<file path="src/rtl/prime_arbiter.sv">
// rtl/prime_arbiter.sv - round-robin arbiter sharing one prime generator among NREQ requesters; optional wait timeout via PRIME_ARBITER_TIMEOUT_EN
module prime_arbiter #(
    parameter int NREQ = 4
) (
    input  logic            clk,
    input  logic            rst,
    input  logic [NREQ-1:0] req,
    output logic [NREQ-1:0] resp_valid,
    output logic [15:0]     resp_data,
    output logic            resp_err,
    output logic            busy,
    output logic            gen_go,
    input  logic            gen_ready,
    input  logic            gen_error,
    input  logic [15:0]     gen_res
);

    localparam int OW = $clog2(NREQ);

    typedef enum logic [2:0] {
        IDLE      = 3'd0,
        ISSUE     = 3'd1,
        WAIT_LOW  = 3'd2,
        WAIT_HIGH = 3'd3,
        DONE      = 3'd4
    } state_t;

    state_t          state;
    state_t          state_next;
    logic [OW-1:0]   owner;
    logic [OW-1:0]   last_owner;
    logic [OW-1:0]   pick;
    logic [OW-1:0]   pick_hi;
    logic [OW-1:0]   pick_lo;
    logic            hi_valid;
    logic            lo_valid;
    logic            in_wait;
    logic            timeout;

    assign in_wait = (state == WAIT_LOW) || (state == WAIT_HIGH);

`ifdef PRIME_ARBITER_TIMEOUT_EN
    logic [7:0] wait_cnt;

    // Wait watchdog: restarts when the generator is kicked, counts every wait cycle
    always_ff @(posedge clk or negedge rst) begin
        if (!rst) begin
            wait_cnt <= 8'd0;
        end else if (state == ISSUE) begin
            wait_cnt <= 8'd0;
        end else if (in_wait) begin
            wait_cnt <= wait_cnt + 8'd1;
        end
    end

    assign timeout = in_wait && (wait_cnt == 8'hFF);
`else
    assign timeout = 1'b0;
`endif

    // Round-robin pick: lowest set bit above last_owner, otherwise lowest set bit overall
    always_comb begin
        pick_hi  = '0;
        pick_lo  = '0;
        hi_valid = 1'b0;
        lo_valid = 1'b0;
        for (int j = NREQ - 1; j >= 0; j--) begin
            if (req[j]) begin
                if (j > int'(last_owner)) begin
                    pick_hi  = OW'(j);
                    hi_valid = 1'b1;
                end else begin
                    pick_lo  = OW'(j);
                    lo_valid = 1'b1;
                end
            end
        end
        pick = hi_valid ? pick_hi : pick_lo;
    end

    // State register
    always_ff @(posedge clk or negedge rst) begin
        if (!rst) begin
            state <= IDLE;
        end else begin
            state <= state_next;
        end
    end

    // Next-state logic; a real generator result in WAIT_HIGH beats a coincident timeout
    always_comb begin
        state_next = state;
        case (state)
            IDLE:      if ((hi_valid || lo_valid) && gen_ready) state_next = ISSUE;
            ISSUE:     state_next = WAIT_LOW;
            WAIT_LOW:  if (!gen_ready) state_next = WAIT_HIGH;
                       else if (timeout) state_next = DONE;
            WAIT_HIGH: if (gen_ready || timeout) state_next = DONE;
            DONE:      state_next = IDLE;
            default:   state_next = IDLE;
        endcase
    end

    // Outputs decoded from state so reset clears them in the same cycle
    always_comb begin
        gen_go     = (state == ISSUE);
        busy       = (state != IDLE);
        resp_valid = '0;
        if (state == DONE) begin
            resp_valid[owner] = 1'b1;
        end
    end

    // Owner bookkeeping and result capture; results hold until the next completion
    always_ff @(posedge clk or negedge rst) begin
        if (!rst) begin
            owner      <= '0;
            last_owner <= OW'(NREQ - 1);
            resp_data  <= 16'd0;
            resp_err   <= 1'b0;
        end else begin
            if (state == IDLE && state_next == ISSUE) begin
                owner <= pick;
            end
            if (state == DONE) begin
                last_owner <= owner;
            end
            if (state == WAIT_HIGH && gen_ready) begin
                resp_data <= gen_res;
                resp_err  <= gen_error;
            end else if (timeout) begin
                resp_data <= 16'd0;
                resp_err  <= 1'b1;
            end
        end
    end

endmodule

</file>
<file path="config.mk">
export PLATFORM = ihp-sg13g2
export DESIGN_NAME = prime_arbiter
export DESIGN_NICKNAME = d
export VERILOG_FILES = /design/src/rtl/prime_arbiter.sv
export SDC_FILE = /design/constraint.sdc
export NUM_CORES = 1
export LEC_CHECK = 0
export BUFFER_PORTS_ARGS = -buffer_cell sg13g2_buf_2
export CORE_MARGIN = 20
export CORE_UTILIZATION = 43
export CTS_CLUSTER_SIZE = 7
export DETAILED_ROUTE_END_ITERATION = 6
export PLACE_DENSITY = 0.76
export SETUP_SLACK_MARGIN = 0.5
export SYNTH_ARGS = -nofsm -noshare
export SYNTH_HDL_FRONTEND = slang
export SYNTH_SLANG_ARGS = --single-unit
export TNS_END_PERCENT = 10
</file>
<file path="constraint.sdc">
create_clock -name clk -period 0.9 [get_ports clk]
set_input_delay 0 -clock clk [delete_from_list [all_inputs] [get_ports clk]]
set_output_delay 0 -clock clk [all_outputs]
set_load 0.005 [all_outputs]
</file>
<file path="ihp-sg13g2_excerpts/config.mk">
# Excerpt of ihp-sg13g2/config.mk
# A value set with ?= is a default, which the design's own settings replace.
export DONT_USE_CELLS += \
sg13g2_lgcp_1 \
sg13g2_sighold \
sg13g2_slgcp_1 \
sg13g2_dfrbp_2
export MIN_ROUTING_LAYER    ?= Metal2
export MAX_ROUTING_LAYER    ?= Metal5
</file>
<file path="ihp-sg13g2_excerpts/tech.lef">
# Excerpt of ihp-sg13g2/lef/sg13g2_tech.lef
LAYER Metal2
  TYPE ROUTING ;
  DIRECTION VERTICAL ;
  PITCH 0.48 ;
  WIDTH 0.20 ;
END Metal2
LAYER Metal3
  TYPE ROUTING ;
  DIRECTION HORIZONTAL ;
  PITCH 0.42 ;
  WIDTH 0.20 ;
END Metal3
LAYER Metal4
  TYPE ROUTING ;
  DIRECTION VERTICAL ;
  PITCH 0.48 ;
  WIDTH 0.20 ;
END Metal4
LAYER Metal5
  TYPE ROUTING ;
  DIRECTION HORIZONTAL ;
  PITCH 0.42 ;
  WIDTH 0.20 ;
END Metal5
# Excerpt of ihp-sg13g2/lef/sg13g2_stdcell.lef
SITE CoreSite
  CLASS CORE ;
  SIZE 0.48 BY 3.78 ;
END CoreSite
</file>
<file path="ihp-sg13g2_excerpts/setRC.tcl">
# Excerpt of ihp-sg13g2/setRC.tcl
# Resistance in kohm and capacitance in pF, per um of wire. Final timing uses extracted values instead.
set_layer_rc -layer Metal2 -resistance 2.53519E-03 -capacitance 1.69121E-04
set_layer_rc -layer Metal3 -resistance 1.54329E-03 -capacitance 1.82832E-04
set_layer_rc -layer Metal4 -resistance 6.31424E-04 -capacitance 1.66454E-04
set_layer_rc -layer Metal5 -resistance 6.84051E-04 -capacitance 8.57431E-05
set_wire_rc -signal -resistance 2.07259E-03 -capacitance 1.73072E-04
set_wire_rc -clock -resistance 2.48603E-03 -capacitance 1.44812E-04
</file>
<file path="ihp-sg13g2_excerpts/cells.lib">
/* Parts of the Liberty data used for synthesis and timing (excerpt, values as in the source). It
   holds, for a selection of cell families, the type with the most total area after synthesis of the
   first run. Some cells of the worst setup path after synthesis of the first run are included. Some
   of that path's arcs have their delay table, with only the index points near the path's slews and
   loads. Of an arc's conditions, only those that set its delay on the path are kept. Everything
   else is left out. */
/* ihp-sg13g2/lib/sg13g2_stdcell_typ_1p20V_25C.lib */
library (sg13g2_stdcell_typ_1p20V_25C) {
  delay_model : table_lookup;
  capacitive_load_unit (1,pf);
  leakage_power_unit : "1pW";
  time_unit : "1ns";
  voltage_unit : "1V";
  nom_temperature : 25;
  nom_voltage : 1.2;
  operating_conditions (sg13g2_stdcell_typ_1p20V_25C) {
    process : 1;
    temperature : 25;
    voltage : 1.2;
  }
  lu_table_template (TIMING_DELAY_7x7ds1) {
    variable_1 : input_net_transition;
    variable_2 : total_output_net_capacitance;
  }
  cell (sg13g2_and4_2) {
    area : 16.3296;
    pin (X) {
      direction : "output";
      function : "(A*B*C*D)";
      timing () {
        related_pin : "D";
        timing_sense : positive_unate;
        timing_type : combinational;
        cell_rise (TIMING_DELAY_7x7ds1) {
          index_1 ("0.0186, 0.0966, 0.174");
          index_2 ("0.001, 0.0468");
          values ( \
            "0.16799, 0.266941", \
            "0.1966, 0.295924", \
            "0.218312, 0.318436" \
          );
        }
      }
    }
    pin (A) {
      direction : "input";
      capacitance : 0.00237367;
    }
    pin (B) {
      direction : "input";
      capacitance : 0.00249258;
    }
    pin (C) {
      direction : "input";
      capacitance : 0.00249039;
    }
    pin (D) {
      direction : "input";
      capacitance : 0.0024971;
    }
  }
  cell (sg13g2_buf_8) {
    area : 23.5872;
    pin (X) {
      direction : "output";
      function : "A";
      timing () {
        related_pin : "A";
        timing_sense : positive_unate;
        timing_type : combinational;
        cell_rise (TIMING_DELAY_7x7ds1) {
          index_1 ("0.0186, 0.0966, 0.174");
          index_2 ("0.001, 0.1872, 0.312");
          values ( \
            "0.0558704, 0.128711, 0.172578", \
            "0.0936785, 0.167695, 0.211413", \
            "0.118276, 0.194256, 0.23788" \
          );
        }
      }
    }
    pin (A) {
      direction : "input";
      capacitance : 0.00856578;
    }
  }
  cell (sg13g2_dfrbpq_1) {
    area : 48.9888;
    cell_leakage_power : 510.516;
    pin (Q) {
      direction : "output";
      function : "IQ";
      timing () {
        related_pin : "CLK";
        timing_sense : non_unate;
        timing_type : rising_edge;
        cell_fall (TIMING_DELAY_7x7ds1) {
          index_1 ("0.0186, 0.0966, 0.174");
          index_2 ("0.0234, 0.039, 0.0648");
          values ( \
            "0.209118, 0.243731, 0.300859", \
            "0.246853, 0.281603, 0.338701", \
            "0.272107, 0.306819, 0.363899" \
          );
        }
      }
    }
    pin (CLK) {
      direction : "input";
      capacitance : 0.00276968;
    }
    pin (D) {
      direction : "input";
      capacitance : 0.00141962;
    }
    pin (RESET_B) {
      direction : "input";
      capacitance : 0.00508666;
    }
    ff (IQ,IQN) {
      clear : "RESET_B'";
      clocked_on : "CLK";
      next_state : "D";
    }
  }
  cell (sg13g2_inv_4) {
    area : 10.8864;
    pin (Y) {
      direction : "output";
      function : "!(A)";
      timing () {
        related_pin : "A";
        timing_sense : negative_unate;
        timing_type : combinational;
        cell_rise (TIMING_DELAY_7x7ds1) {
          index_1 ("0.0186, 0.0966, 0.174");
          index_2 ("0.001, 0.0936, 0.156");
          values ( \
            "0.01671, 0.0844096, 0.127816", \
            "0.031066, 0.126824, 0.17191", \
            "0.0379709, 0.16034, 0.210845" \
          );
        }
      }
    }
    pin (A) {
      direction : "input";
      capacitance : 0.0112211;
    }
  }
  cell (sg13g2_mux2_1) {
    area : 18.144;
    cell_leakage_power : 246.339;
    pin (X) {
      direction : "output";
      function : "(!S*A0)+(S*A1)";
      timing () {
        related_pin : "S";
        timing_sense : negative_unate;
        timing_type : combinational;
        when : "(A0 * !A1)";
        cell_fall (TIMING_DELAY_7x7ds1) {
          index_1 ("0.0186, 0.0966, 0.174");
          index_2 ("0.001, 0.0234");
          values ( \
            "0.138607, 0.204684", \
            "0.171992, 0.237997", \
            "0.193266, 0.259153" \
          );
        }
      }
    }
    pin (A0) {
      direction : "input";
      capacitance : 0.00278055;
    }
    pin (A1) {
      direction : "input";
      capacitance : 0.00288461;
    }
    pin (S) {
      direction : "input";
      capacitance : 0.00505031;
    }
  }
  cell (sg13g2_nor3_1) {
    area : 9.072;
    cell_leakage_power : 95.0841;
    pin (Y) {
      direction : "output";
      function : "!(A+B+C)";
    }
    pin (A) {
      direction : "input";
      capacitance : 0.00301098;
    }
    pin (B) {
      direction : "input";
      capacitance : 0.00302226;
    }
    pin (C) {
      direction : "input";
      capacitance : 0.00289876;
    }
  }
}
</file>
* Word-level counts from Yosys, hierarchy flattened
Cells that the tools add are included.
** Word-level totals
- Bits in registers :: 24
- Output and inout bits :: 23
- Word-level logic and storage cells :: 58
- Bits of input ports :: 24
** Operators by class
- Multiplexer cells :: 36
- Reduce and logical (&&, ||, !) cells :: 7
- Eq/ne operators :: 5
- $lt $le $gt $ge :: 5
** Operator list (count)
- $mux W2 :: 14
- $mux W16 :: 1
- $mux W1 :: 15
- $pmux W3 S4 :: 1
- $mux W3 :: 3
- $eq A3 B1 Y1 const B :: 2
- $eq A3 B2 Y1 const B :: 2
- $gt A2 B2 Y1 const A :: 2
- $logic_and A1 B1 Y1 :: 4
- $mux W4 :: 1
- $eq A3 B3 Y1 const B :: 1
- $logic_not A3 Y1 :: 1
- $lt A2 B3 Y1 const B :: 1
- $reduce_bool A3 Y1 :: 1
- $demux W1 S2 :: 1
- $ge A2 B1 Y1 const B :: 1
- $gt A1 B2 Y1 const A :: 1
- $logic_or A1 B1 Y1 :: 1

* Depth between registers and ports, before layout
Gate-level depths: netlist of the first run.
- Depth after elaboration :: 14
- Depth in mapped cells :: 5
- Gate-level depth less buffers :: 4

* Worst setup path after synthesis of the first run
OpenSTA, ideal clock, no wires.
- Path kind :: register to register
- Start :: reg state[2]
- End :: reg resp_data[10]
- Arrival time :: 752 ps
- Path slack :: 26 ps
- Period minus slack after synthesis :: 874 ps
- Data required time :: 778 ps
- Library setup time :: 122 ps
- Cell stages (with the launch flop) :: 6
- Path buffers :: 2
- Path through :: dfrbpq_1 inv_4 and4_2 buf_8 buf_8 mux2_1
** On the way
- Longest elaborated chain between the ends :: 2
** Ends and longest elaborated chain
- from (decl) :: RTL line 28 : state_t state;
- from (signal assigned) :: RTL line 86 : state <= state_next;
- $eq A3 B2 Y1 :: RTL line 128 : if (state == WAIT_HIGH && gen_ready) begin
- $logic_and A1 B1 Y1 :: RTL line 128
- to (signal assigned) :: RTL line 129 : resp_data <= gen_res;
- to (decl) :: RTL line 9 : output logic [15:0] resp_data,
No other way between the ends.
A chain may end at the register's enable or synchronous reset.

* Worst setup path after layout of the first run
- Start :: reg state[1]
- End :: out resp_valid[3]
** On the way
- Longest elaborated chain between the ends :: 2
** Ends and longest elaborated chain
- $eq A3 B3 Y1 :: RTL line 109 : if (state == DONE) begin
- $mux W4 :: RTL line 109
- to (decl) :: RTL line 8 : output logic [NREQ-1:0] resp_valid,
No other way between the ends.

* Cells and area after synthesis of the first run, for the excerpt's cell types
** Cells by type
- dfrbpq_1 :: count 24, area 1175.7 µm²
- mux2_1 :: count 20, area 362.9 µm²
- nor3_1 :: count 6, area 54.4 µm²
- buf_8 :: count 2, area 47.2 µm²
- and4_2 :: count 1, area 16.3 µm²
- inv_4 :: count 1, area 10.9 µm²
- types not in the excerpt (16) :: count 26, area 252.2 µm²
- total :: count 80, area 1919.6 µm²

* Slew, load and delay along the worst setup path after synthesis of the first run
OpenSTA, ideal clock, no wires.
** Launch
- Path kind :: register to register
- Clock arrival at the launching flip-flop :: 0.0000 ns
** Arcs
- dfrbpq_1 :: pins CLK -> Q, transitions rise -> fall, input transition 0.0000 ns, output load 0.0252 pF, cell delay 0.2041 ns, output arrival 0.2041 ns
- inv_4 :: pins A -> Y, transitions fall -> rise, input transition 0.0840 ns, output load 0.0086 pF, cell delay 0.0362 ns, output arrival 0.2403 ns
- and4_2 :: pins D -> X, transitions rise -> rise, input transition 0.0283 ns, output load 0.0087 pF, cell delay 0.1882 ns, output arrival 0.4286 ns
- buf_8 :: pins A -> X, transitions rise -> rise, input transition 0.0534 ns, output load 0.0495 pF, cell delay 0.0918 ns, output arrival 0.5204 ns
- buf_8 :: pins A -> X, transitions rise -> rise, input transition 0.0392 ns, output load 0.0473 pF, cell delay 0.0840 ns, output arrival 0.6044 ns
- mux2_1 :: pins S -> X, transitions rise -> fall, input transition 0.0376 ns, output load 0.0014 pF, cell delay 0.1480 ns, output arrival 0.7524 ns
** At the end point
- Arrival time :: 0.7524 ns
- Data required time :: 0.7783 ns
- Path slack :: 0.0259 ns

==> reports/results.tsv, run 1 <==
metric	value	unit
antenna_found_initial	0	
fin_util	64.8	%
portBuffers	46	
synth_top_area_cell	dfrbpq_1	
outcome	complete, but fails checks	
num_antenna_cells	0	
die_w	107	microns
grt_start_max_net_pins	9	
synth_cell_types	22	
syn_inst	80	
required	0.90	ns
numCtsBuffers	5	
grtUsagemetal4	0	%
postLayoutCellArea	2590	sq um
metal2_usage	13.5	%
period_share	101	%
grt_pass1_wl	6110	microns
drive_gt1_share	54.1	%
synthTopCellsByCount	24 x dfrbpq_1, 20 x mux2_1, 6 x nor3_1, 4 x inv_1	
avgRoutedWirePerCell	27.9	microns
synth-xor-area-share	0	%
die_h	107	microns
syn_to_final_growth	35.2	%
drc	0	
synthTopCellsByArea	dfrbpq_1 61%, mux2_1 19%, nor3_1 2.8%, buf_8 2.5%, nand2b_1 1.4%	
placedCellCount	131	
crit_buf_inv	2	
die_area	11400	sq um
dpl_cell_area	2380	sq um
yosys_most_used_dff	dfrbpq_1	
syn_area	1920	sq um
ys_ff_latch	24	
insertion_delay	0.20	ns
ios	47	
synth_comb_area_leader	multiplexers	
path_common_cell	buf_2	
rsz0062_at_grt	yes	
place_hpwl	3260	microns
first_pass_iters	4	
fin_ws	-0.00582	ns
setup_viol	1	
start_util	47.9	%
yosys.area_share.simple	10.3	%
core	4010	sq um
synthMuxAreaShare	19.9	%
start_kind	flop	
hold_viol	17	
max-slew-margin-rel	90.6	%
num_rows	16	
grt_pass1_vias	882	
slowest_delay	0.22	ns
max_freq	1100	MHz
clk_path_buf_depth	2	
cts-root-buf	buf_2	
crit_chain	nor2_2 -> buf_2 -> nand2_2 -> nor3_2 -> buf_2	
metal3_usage	8.26	%
routabilityCongestion	0.571	
setup_tns	-0.00582	ns
final_nets	171	
cap_viol_max_count	0	
hold_ws	-0.0127	ns
dr_total_vias	805	
syn_area_per_cell	24.0	sq um
final-instance-count-excl-fill	148	
clk_pin_slew	0.07	ns
top_usage_layer	Metal2	
syn_nets	104	
yosysTopAreaCellShare	61.2	%
track_usage	5.28	%
wirelength	4140	microns
maxSlewViolCount	0	
ctsHoldBuffers	1	
routed_via_density	5.44	
min_period	0.906	ns
critPathSlowestCell	dfrbpq_2	
cts_tree	built	
tightest_slew	0.235	ns
ant_nets	0	
synth.yosys.warnings	1	
drv_fanout	0	
yosysMostFrequentCell	dfrbpq_1	
cp.arrival	0.91	ns
cp_max_fo	6	
crit_type	reg2out	
cts_sinks	24	
endpoint_kind	primary output	
violations	hold timing, setup timing	
drt-initial-drc-count	56	
final.setup_skew	0.0110	ns
power_density	1520	nW/um^2
seq_area_frac_synth	61.2	%
ctsHtreeMaxLevel	2	
hold_class	in2reg	
peakVddDrop	0.0109	V
leakage	105	nW
grt-ovfl-total	0	
cpLargestDelayFamily	simple AND/OR/NAND/NOR gates	
synth-compound-area-share	4.35	%
n_tap_cell	0	
power breakdown:
| part | internal [mW] | switching, mW |
|---|---|---|
| registers | 2.18 | 0.231 |
| logic | 0.749 | 0.427 |
| clock network | 0.148 | 0.215 |
sequential cells by signal, summed over array words and instances (netlist names):
signal and cells:
owner 2, resp_data 16, last_owner 2, resp_err 1, state 3
routing by layer:
layer   routed length, microns  vias up
Metal5                       3        -
Metal4                      73        2
Metal3                    1780       15
Metal2                    2280      349
Metal1                       -      439
final timing paths:
check / end / startpoint / depth (start not counted) / slack (ns)
worst max-delay path: resp_valid[3] / state[1]$_DFF_PN0_ / 5 / -0.006
worst min-delay path: resp_data[12]$_DFFE_PN0P_ / gen_res[12] / 2 / -0.01
worst max register to register: last_owner[1]$_DFFE_PN1P_ / state[1]$_DFF_PN0_ / 6 / 0
worst min register to register: resp_data[4]$_DFFE_PN0P_ / resp_data[4]$_DFFE_PN0P_ / 1 / 0.32
max in group asynchronous: resp_data[6]$_DFFE_PN0P_ / rst / 2 / 0.52
min in group asynchronous: resp_data[9]$_DFFE_PN0P_ / rst / 2 / 0.19
logic make-up after synthesis:
group                  count (synthesis)
AOI/OAI and AO/OA                      8
and+or+nand+nor                       20
muxes                                 21
DFF                                   24
buffers and inverters                  7
metrics by stage:
step           setup slack [ns]  power (mW)
3_3_place_gp             0.0687        3.41
5_1_grt                 -0.0745        4.15
3_5_place_dp             0.0439        3.46
2_1_floorplan            0.0604        2.95
4_1_cts                  0.0202        3.88
6_report               -0.00582        3.95
layout by cell type (no fill, tap or decap), drive strengths merged:
master | synthesis | routed
a21oi | 2 | 2
and3 | 1 | 1
nand4 | 1 | 1
nor3 | 6 | 6
a221oi | 1 | 1
nor2b | 1 | 1
a22oi | 1 | 1
dlygate4sd3 | 0 | 1
dfrbpq | 24 | 24
buf | 2 | 69
nand3 | 1 | 1
or4 | 1 | 1
nand2b | 3 | 3
mux2 | 21 | 21
inv | 5 | 5
nor2 | 1 | 1
a21o | 1 | 1
nand2 | 4 | 4
and4 | 1 | 1
o21ai | 3 | 3
layout make-up:
type                    count  area, sq um
flip-flops and latches     24         1200
clock buffers               8         67.1
multi-input cells          49          700
inverters                   5         32.7
fillers                   205         1410
repair buffers             62          599
timing repair:
item,4_1_cts,5_1_grt
endpoints found under the hold margin,19,17
resized for setup,7,14
endpoints found under the setup margin,47,47
setup buffers,7,1
pin swaps,2,5
Power figures use the tool's default switching activity.
==> run 2: changes to the inputs <==
ABC_AREA = 1   (was unset)
CORE_UTILIZATION = 44   (was 43)
==> run 2 against run 1 <==
  * The run ends with hold timing unresolved
  * Flip-flop and latch count stayed put
  * Critical path type is now reg2reg
  * Utilization down 3.8 points
  * Sequential power about the same
  * Cell area rose by 0.77%
  * Cell count rose by 8.8%
  * Highest routed layer is now Metal4
==> reports/results.tsv, run 2 <==
metric	value	unit
outcome	complete, but fails checks	
violations	hold timing	
period_share	99.0	%
start_kind	flop	
grt_pass1_wl	5880	microns
synth_top_area_cell	dfrbpq_1	
syn_nets	118	
reg2reg_to	owner[0]$_DFFE_PN0P_	
crit_type	reg2reg	
wirelength	4040	microns
cts-root-buf	buf_2	
ys_ff_latch	24	
seq_area_frac_synth	59.3	%
cp_max_fo	4	
final_nets	185	
drv_fanout	0	
die_area	11500	sq um
yosysTopAreaCellShare	59.3	%
max_freq	1120	MHz
rsz0062_at_grt	yes	
yosys_most_used_dff	dfrbpq_1	
syn_area_per_cell	21.1	sq um
core	4290	sq um
ctsHoldBuffers	1	
crit_start	state[1]$_DFF_PN0_	
fillers	214	
grt_start_max_net_pins	9	
antenna_found_initial	0	
leakage	125	nW
num_antenna_cells	0	
peakVddDrop	0.0164	V
grt_pass1_vias	891	
layout.cells.most_common	buf_2	
fin_ws	0.00945	ns
portBuffers	46	
hold_class	in2reg	
hold_viol	13	
hold_ws	-0.0291	ns
r2r_cells	7	
rrSetupSlack	0.009	ns
place_hpwl	3200	microns
syn_area	1980	sq um
min-delay-start	gen_ready	
clk_pin_slew	0.07	ns
drc	0	
setup_viol	0	
cap_viol_max_count	0	
yosysMostFrequentCell	dfrbpq_1	
min_period	0.891	ns
power_density	1510	nW/um^2
track_usage	4.99	%
syn_inst	94	
start_util	46.2	%
cp.arrival	0.98	ns
ctsHtreeMaxLevel	2	
final-instance-count-excl-fill	161	
synth.yosys.warnings	1	
syn_to_final_growth	32.0	%
timing.rr.start	state[1]$_DFF_PN0_	
insertion_delay	0.20	ns
post-place-ws	0.0511	ns
ant_nets	0	
placedCellCount	143	
largest_register_ffs	16	
tightest_slew	0.219	ns
numCtsBuffers	5	
multi_input_area	695	sq um
avgRoutedWirePerCell	25.1	microns
ios	47	
first_pass_iters	4	
die_h	107	microns
largest-register	resp_data	
n_tap_cell	0	
cp-endpoint	owner[0]$_DFFE_PN0P_	
layout_common_cells	53 x buf_2, 13 x dfrbpq_1, 12 x buf_1, 11 x dfrbpq_2, 9 x mux2_1	
reg_top3	resp_data: 16 flops, state: 3 flops	
drt-initial-drc-count	78	
cts_tree	built	
cts_sinks	24	
synth_cell_types	20	
fin_util	61.0	%
die_w	107	microns
final.setup_skew	0.00397	ns
required	0.99	ns
num_rows	17	
max-slew-margin-rel	91.3	%
clk_path_buf_depth	2	
routed_via_density	5.14	
endpoint_kind	flop	
grt-ovfl-total	0	
dr_total_vias	827	
drive_gt1_share	56.5	%
synthTopCellsByCount	24 x dfrbpq_1, 11 x nand2_1, 9 x inv_1, 9 x mux2_1, 8 x mux2_2	
routabilityCongestion	0.556	
regArea	1200	sq um
maxSlewViolCount	0	
synthTopCellsByArea	dfrbpq_1 59%, mux2_1 8.2%, mux2_2 8.1%, nand2_1 4.0%, nor2_1 2.6%	
## run 2: how the worst min path moves through the flow
stage                                     end  cells past startpoint
floorplan                  state[0]$_DFF_PN0_                      1
global placement           state[0]$_DFF_PN0_                      2
detailed placement         state[0]$_DFF_PN0_                      2
CTS                        state[0]$_DFF_PN0_                      2
global route        resp_data[10]$_DFFE_PN0P_                      2
finish                     state[0]$_DFF_PN0_                      2
## run 2: logic make-up after synthesis
| logic type | count (synthesis) | synth area share (%) |
|---|---|---|
| simple gates | 32 | 13.7 |
| flops | 24 | 59.3 |
| mux | 17 | 16.3 |
| buf+inv | 13 | 6.87 |
| compound gates | 8 | 3.75 |
## run 2: through the flow
stage,power (mW),setup TNS [ns],cell area (sq um),hold WS [ns]
finish,3.95,0,2610,-0.0291
global route,4.15,-0.122,2610,-0.0393
CTS,3.87,0,2570,-0.0311
detailed placement,3.48,0,2400,0.183
global placement,3.42,0,2400,0.177
floorplan,2.97,0,1980,0.0810
## run 2: worst max-delay path, stage by stage, from the launching register on
cell      delay [ns]
dfrbpq_2        0.22
nor2_2          0.09
buf_1           0.10
nand3_1         0.09
nor2_2          0.12
inv_2           0.05
nor2b_2         0.04
a21oi_1         0.07
## run 2: what timing repair did
| action | in CTS | in global routing |
|---|---|---|
| resized for setup | 8 | 13 |
| hold endpoints to repair | 17 | 18 |
| setup buffers | 9 | 1 |
| setup endpoints to repair | 47 | 47 |
| pin swaps | 2 | 4 |
## run 2: layout make-up
class	instances	area share, %
repair buffers	62	22.8
flip-flops and latches	24	45.7
inverters	11	2.64
multi-input cells	57	26.6
clock buffers	7	2.29
## run 2: power breakdown
part           internal, mW  switching (mW)
combinational         0.731           0.466
sequential             2.18           0.214
clock                 0.136           0.215
total                  3.05           0.895
## run 2: routing by layer
layer	vias to the layer above	wire, microns	global-route usage (%)
Metal1	461	-	-
Metal2	356	2330	13.3
Metal3	10	1680	7.45
Metal4	0	26	0
Metal5	-	0	0
==> run 3: changes to the inputs <==
RECOVER_POWER = 25   (was unset)
==> run 3 against run 2 <==
  * The run still ends with hold timing unresolved
  * Global-route usage unchanged
  * Register-to-register slack is essentially flat
  * Utilization about the same
  * Largest cell class unchanged
  * Total power about the same
  * Die area is the same
  * Cell area barely moved
  * Via count increased by 0.12%
  * Count of clock-buffer cells in the layout unchanged
  * Clock skew stayed put
  * Clock power hardly changed
  * Combinational power is essentially flat
  * Critical endpoint unchanged
==> reports/results.tsv, run 3 (synthesized netlist as in run 2, its figures left out) <==
metric	value	unit
outcome	complete, but fails checks	
violations	hold timing	
grt_start_max_net_pins	9	
final_nets	185	
switching_share	22.7	%
cts-root-buf	buf_2	
p_int	3.05	mW
avgRoutedWirePerCell	25.1	microns
layout_common_cells	52 x buf_2, 13 x buf_1, 13 x dfrbpq_1, 11 x dfrbpq_2, 9 x mux2_1	
antenna_found_initial	0	
cts_tree	built	
crit_buf_inv	2	
start_util	46.2	%
insertion_delay	0.20	ns
rsz0062_at_grt	yes	
die_h	107	microns
drt-initial-drc-count	78	
reg_top3	resp_data: 16 flops, state: 3 flops	
timing.rr.start	state[1]$_DFF_PN0_	
leakage	126	nW
setup_viol	0	
hold_depth	2	
drc	0	
placedCellCount	143	
r2r_cells	7	
peakVddDrop	0.0164	V
crit_type	reg2reg	
drv_fanout	0	
ctsHtreeMaxLevel	2	
final.setup_skew	0.00397	ns
hold_end	state[0]$_DFF_PN0_	
final-instance-count-excl-fill	161	
place_hpwl	3200	microns
cp.arrival	0.98	ns
dr_total_vias	828	
clk_path_buf_depth	2	
p_sw	0.895	mW
core	4290	sq um
power_density	1510	nW/um^2
ios	47	
portBuffers	46	
track_usage	4.99	%
min_period	0.891	ns
first_pass_iters	4	
num_rows	17	
largest-register	resp_data	
endpoint_kind	flop	
required	0.99	ns
syn_to_final_growth	31.9	%
hold_class	in2reg	
cts_sinks	24	
p_seq_share	60.8	%
power_frac_clock	8.9	%
routabilityCongestion	0.556	
crit_chain	nor2_2 -> buf_1 -> nand3_1 -> nor2_2 -> inv_2 -> nor2b_2 -> a21oi_1	
routed_via_density	5.14	
period_share	99.0	%
ctsHoldBuffers	1	
slowest_delay	0.22	ns
die_area	11500	sq um
metal2_length	2330	microns
clk_pin_slew	0.07	ns
num_antenna_cells	0	
ant_nets	0	
maxSlewViolCount	0	
tightest_slew	0.219	ns
numCtsBuffers	5	
cpLargestDelayFamily	simple AND/OR/NAND/NOR gates	
critPathSlowestCell	dfrbpq_2	
hold_viol	13	
min-delay-start	gen_ready	
wirelength	4040	microns
die_w	107	microns
wl_metal4	26	microns
cp_max_fo	4	
n_tap_cell	0	
rrSetupSlack	0.009	ns
max-slew-margin-rel	91.3	%
grt_pass1_vias	891	
wl_metal3	1680	microns
cap_viol_max_count	0	
reg2reg_to	owner[0]$_DFFE_PN0P_	
layout.cells.most_common	buf_2	
p_comb_share	30.3	%
largest_register_ffs	16	
max_freq	1120	MHz
hold_ws	-0.0291	ns
drive_gt1_share	55.9	%
grt-ovfl-total	0	
grt_pass1_wl	5880	microns
path_common_cell	nor2_2	
start_kind	flop	
run 3: changes by cell type in the layout (fill, tap and decap cells not counted):
| cell | previous run | this run |
|---|---|---|
| buf_2 | 53 | 52 |
| buf_1 | 12 | 13 |
run 3: how the worst max path moves through the flow:
stage / start / end / slack [ns] / cells after the start
2_1_floorplan: state[2]$_DFF_PN0_ / resp_data[10]$_DFFE_PN0P_ / 0.14 / 6
3_3_place_gp: state[2]$_DFF_PN0_ / resp_data[13]$_DFFE_PN0P_ / 0.09 / 5
3_5_place_dp: state[2]$_DFF_PN0_ / resp_data[2]$_DFFE_PN0P_ / 0.05 / 5
4_1_cts: state[2]$_DFF_PN0_ / resp_data[2]$_DFFE_PN0P_ / 0.07 / 5
5_1_grt: state[1]$_DFF_PN0_ / owner[0]$_DFFE_PN0P_ / -0.04 / 7
6_report: state[1]$_DFF_PN0_ / owner[0]$_DFFE_PN0P_ / 0.009 / 7
run 3: power by group through the flow:
stage	Sequential, mW	Clock [mW]	Combinational, mW
finish	2.40	0.351	1.20
global route	2.44	0.400	1.31
CTS	2.36	0.356	1.15
detailed placement	2.38	0	1.10
global placement	2.37	0	1.06
floorplan	2.35	0	0.625
run 3: per-layer routing:
layer | track usage, % | vias up | part of all wire, %
Metal5 | 0 | - | 0
Metal4 | 0 | 0 | 0.64
Metal3 | 7.45 | 10 | 42
Metal2 | 13.3 | 357 | 58
Metal1 | - | 461 | -
run 3: through the flow:
| step | setup WS [ns] | power (mW) | cell area, sq um | TNS (ns) | utilization, % |
|---|---|---|---|---|---|
| after floorplan | 0.141 | 2.97 | 1980 | 0 | - |
| after global placement | 0.0916 | 3.42 | 2400 | 0 | 56.0 |
| after detailed placement | 0.0511 | 3.48 | 2400 | 0 | 56.0 |
| after CTS | 0.0665 | 3.87 | 2570 | 0 | 59.9 |
| after global routing | -0.0420 | 4.15 | 2610 | -0.122 | 60.9 |
| final | 0.00945 | 3.95 | 2610 | 0 | 60.9 |
run 3: layout make-up:
cell class,count,area [sq um]
Sequential cell,24,1200
Timing Repair Buffer,62,593
Inverter,11,68.9
Fill cell,213,1670
Multi-Input combinational cell,57,695
Clock buffer,7,59.9
run 3: repair_timing:
action | in CTS | in global routing
resized for setup | 8 | 13
setup buffers | 9 | 1
pin swaps | 2 | 4
hold endpoints to repair | 17 | 18
setup endpoints to repair | 47 | 47
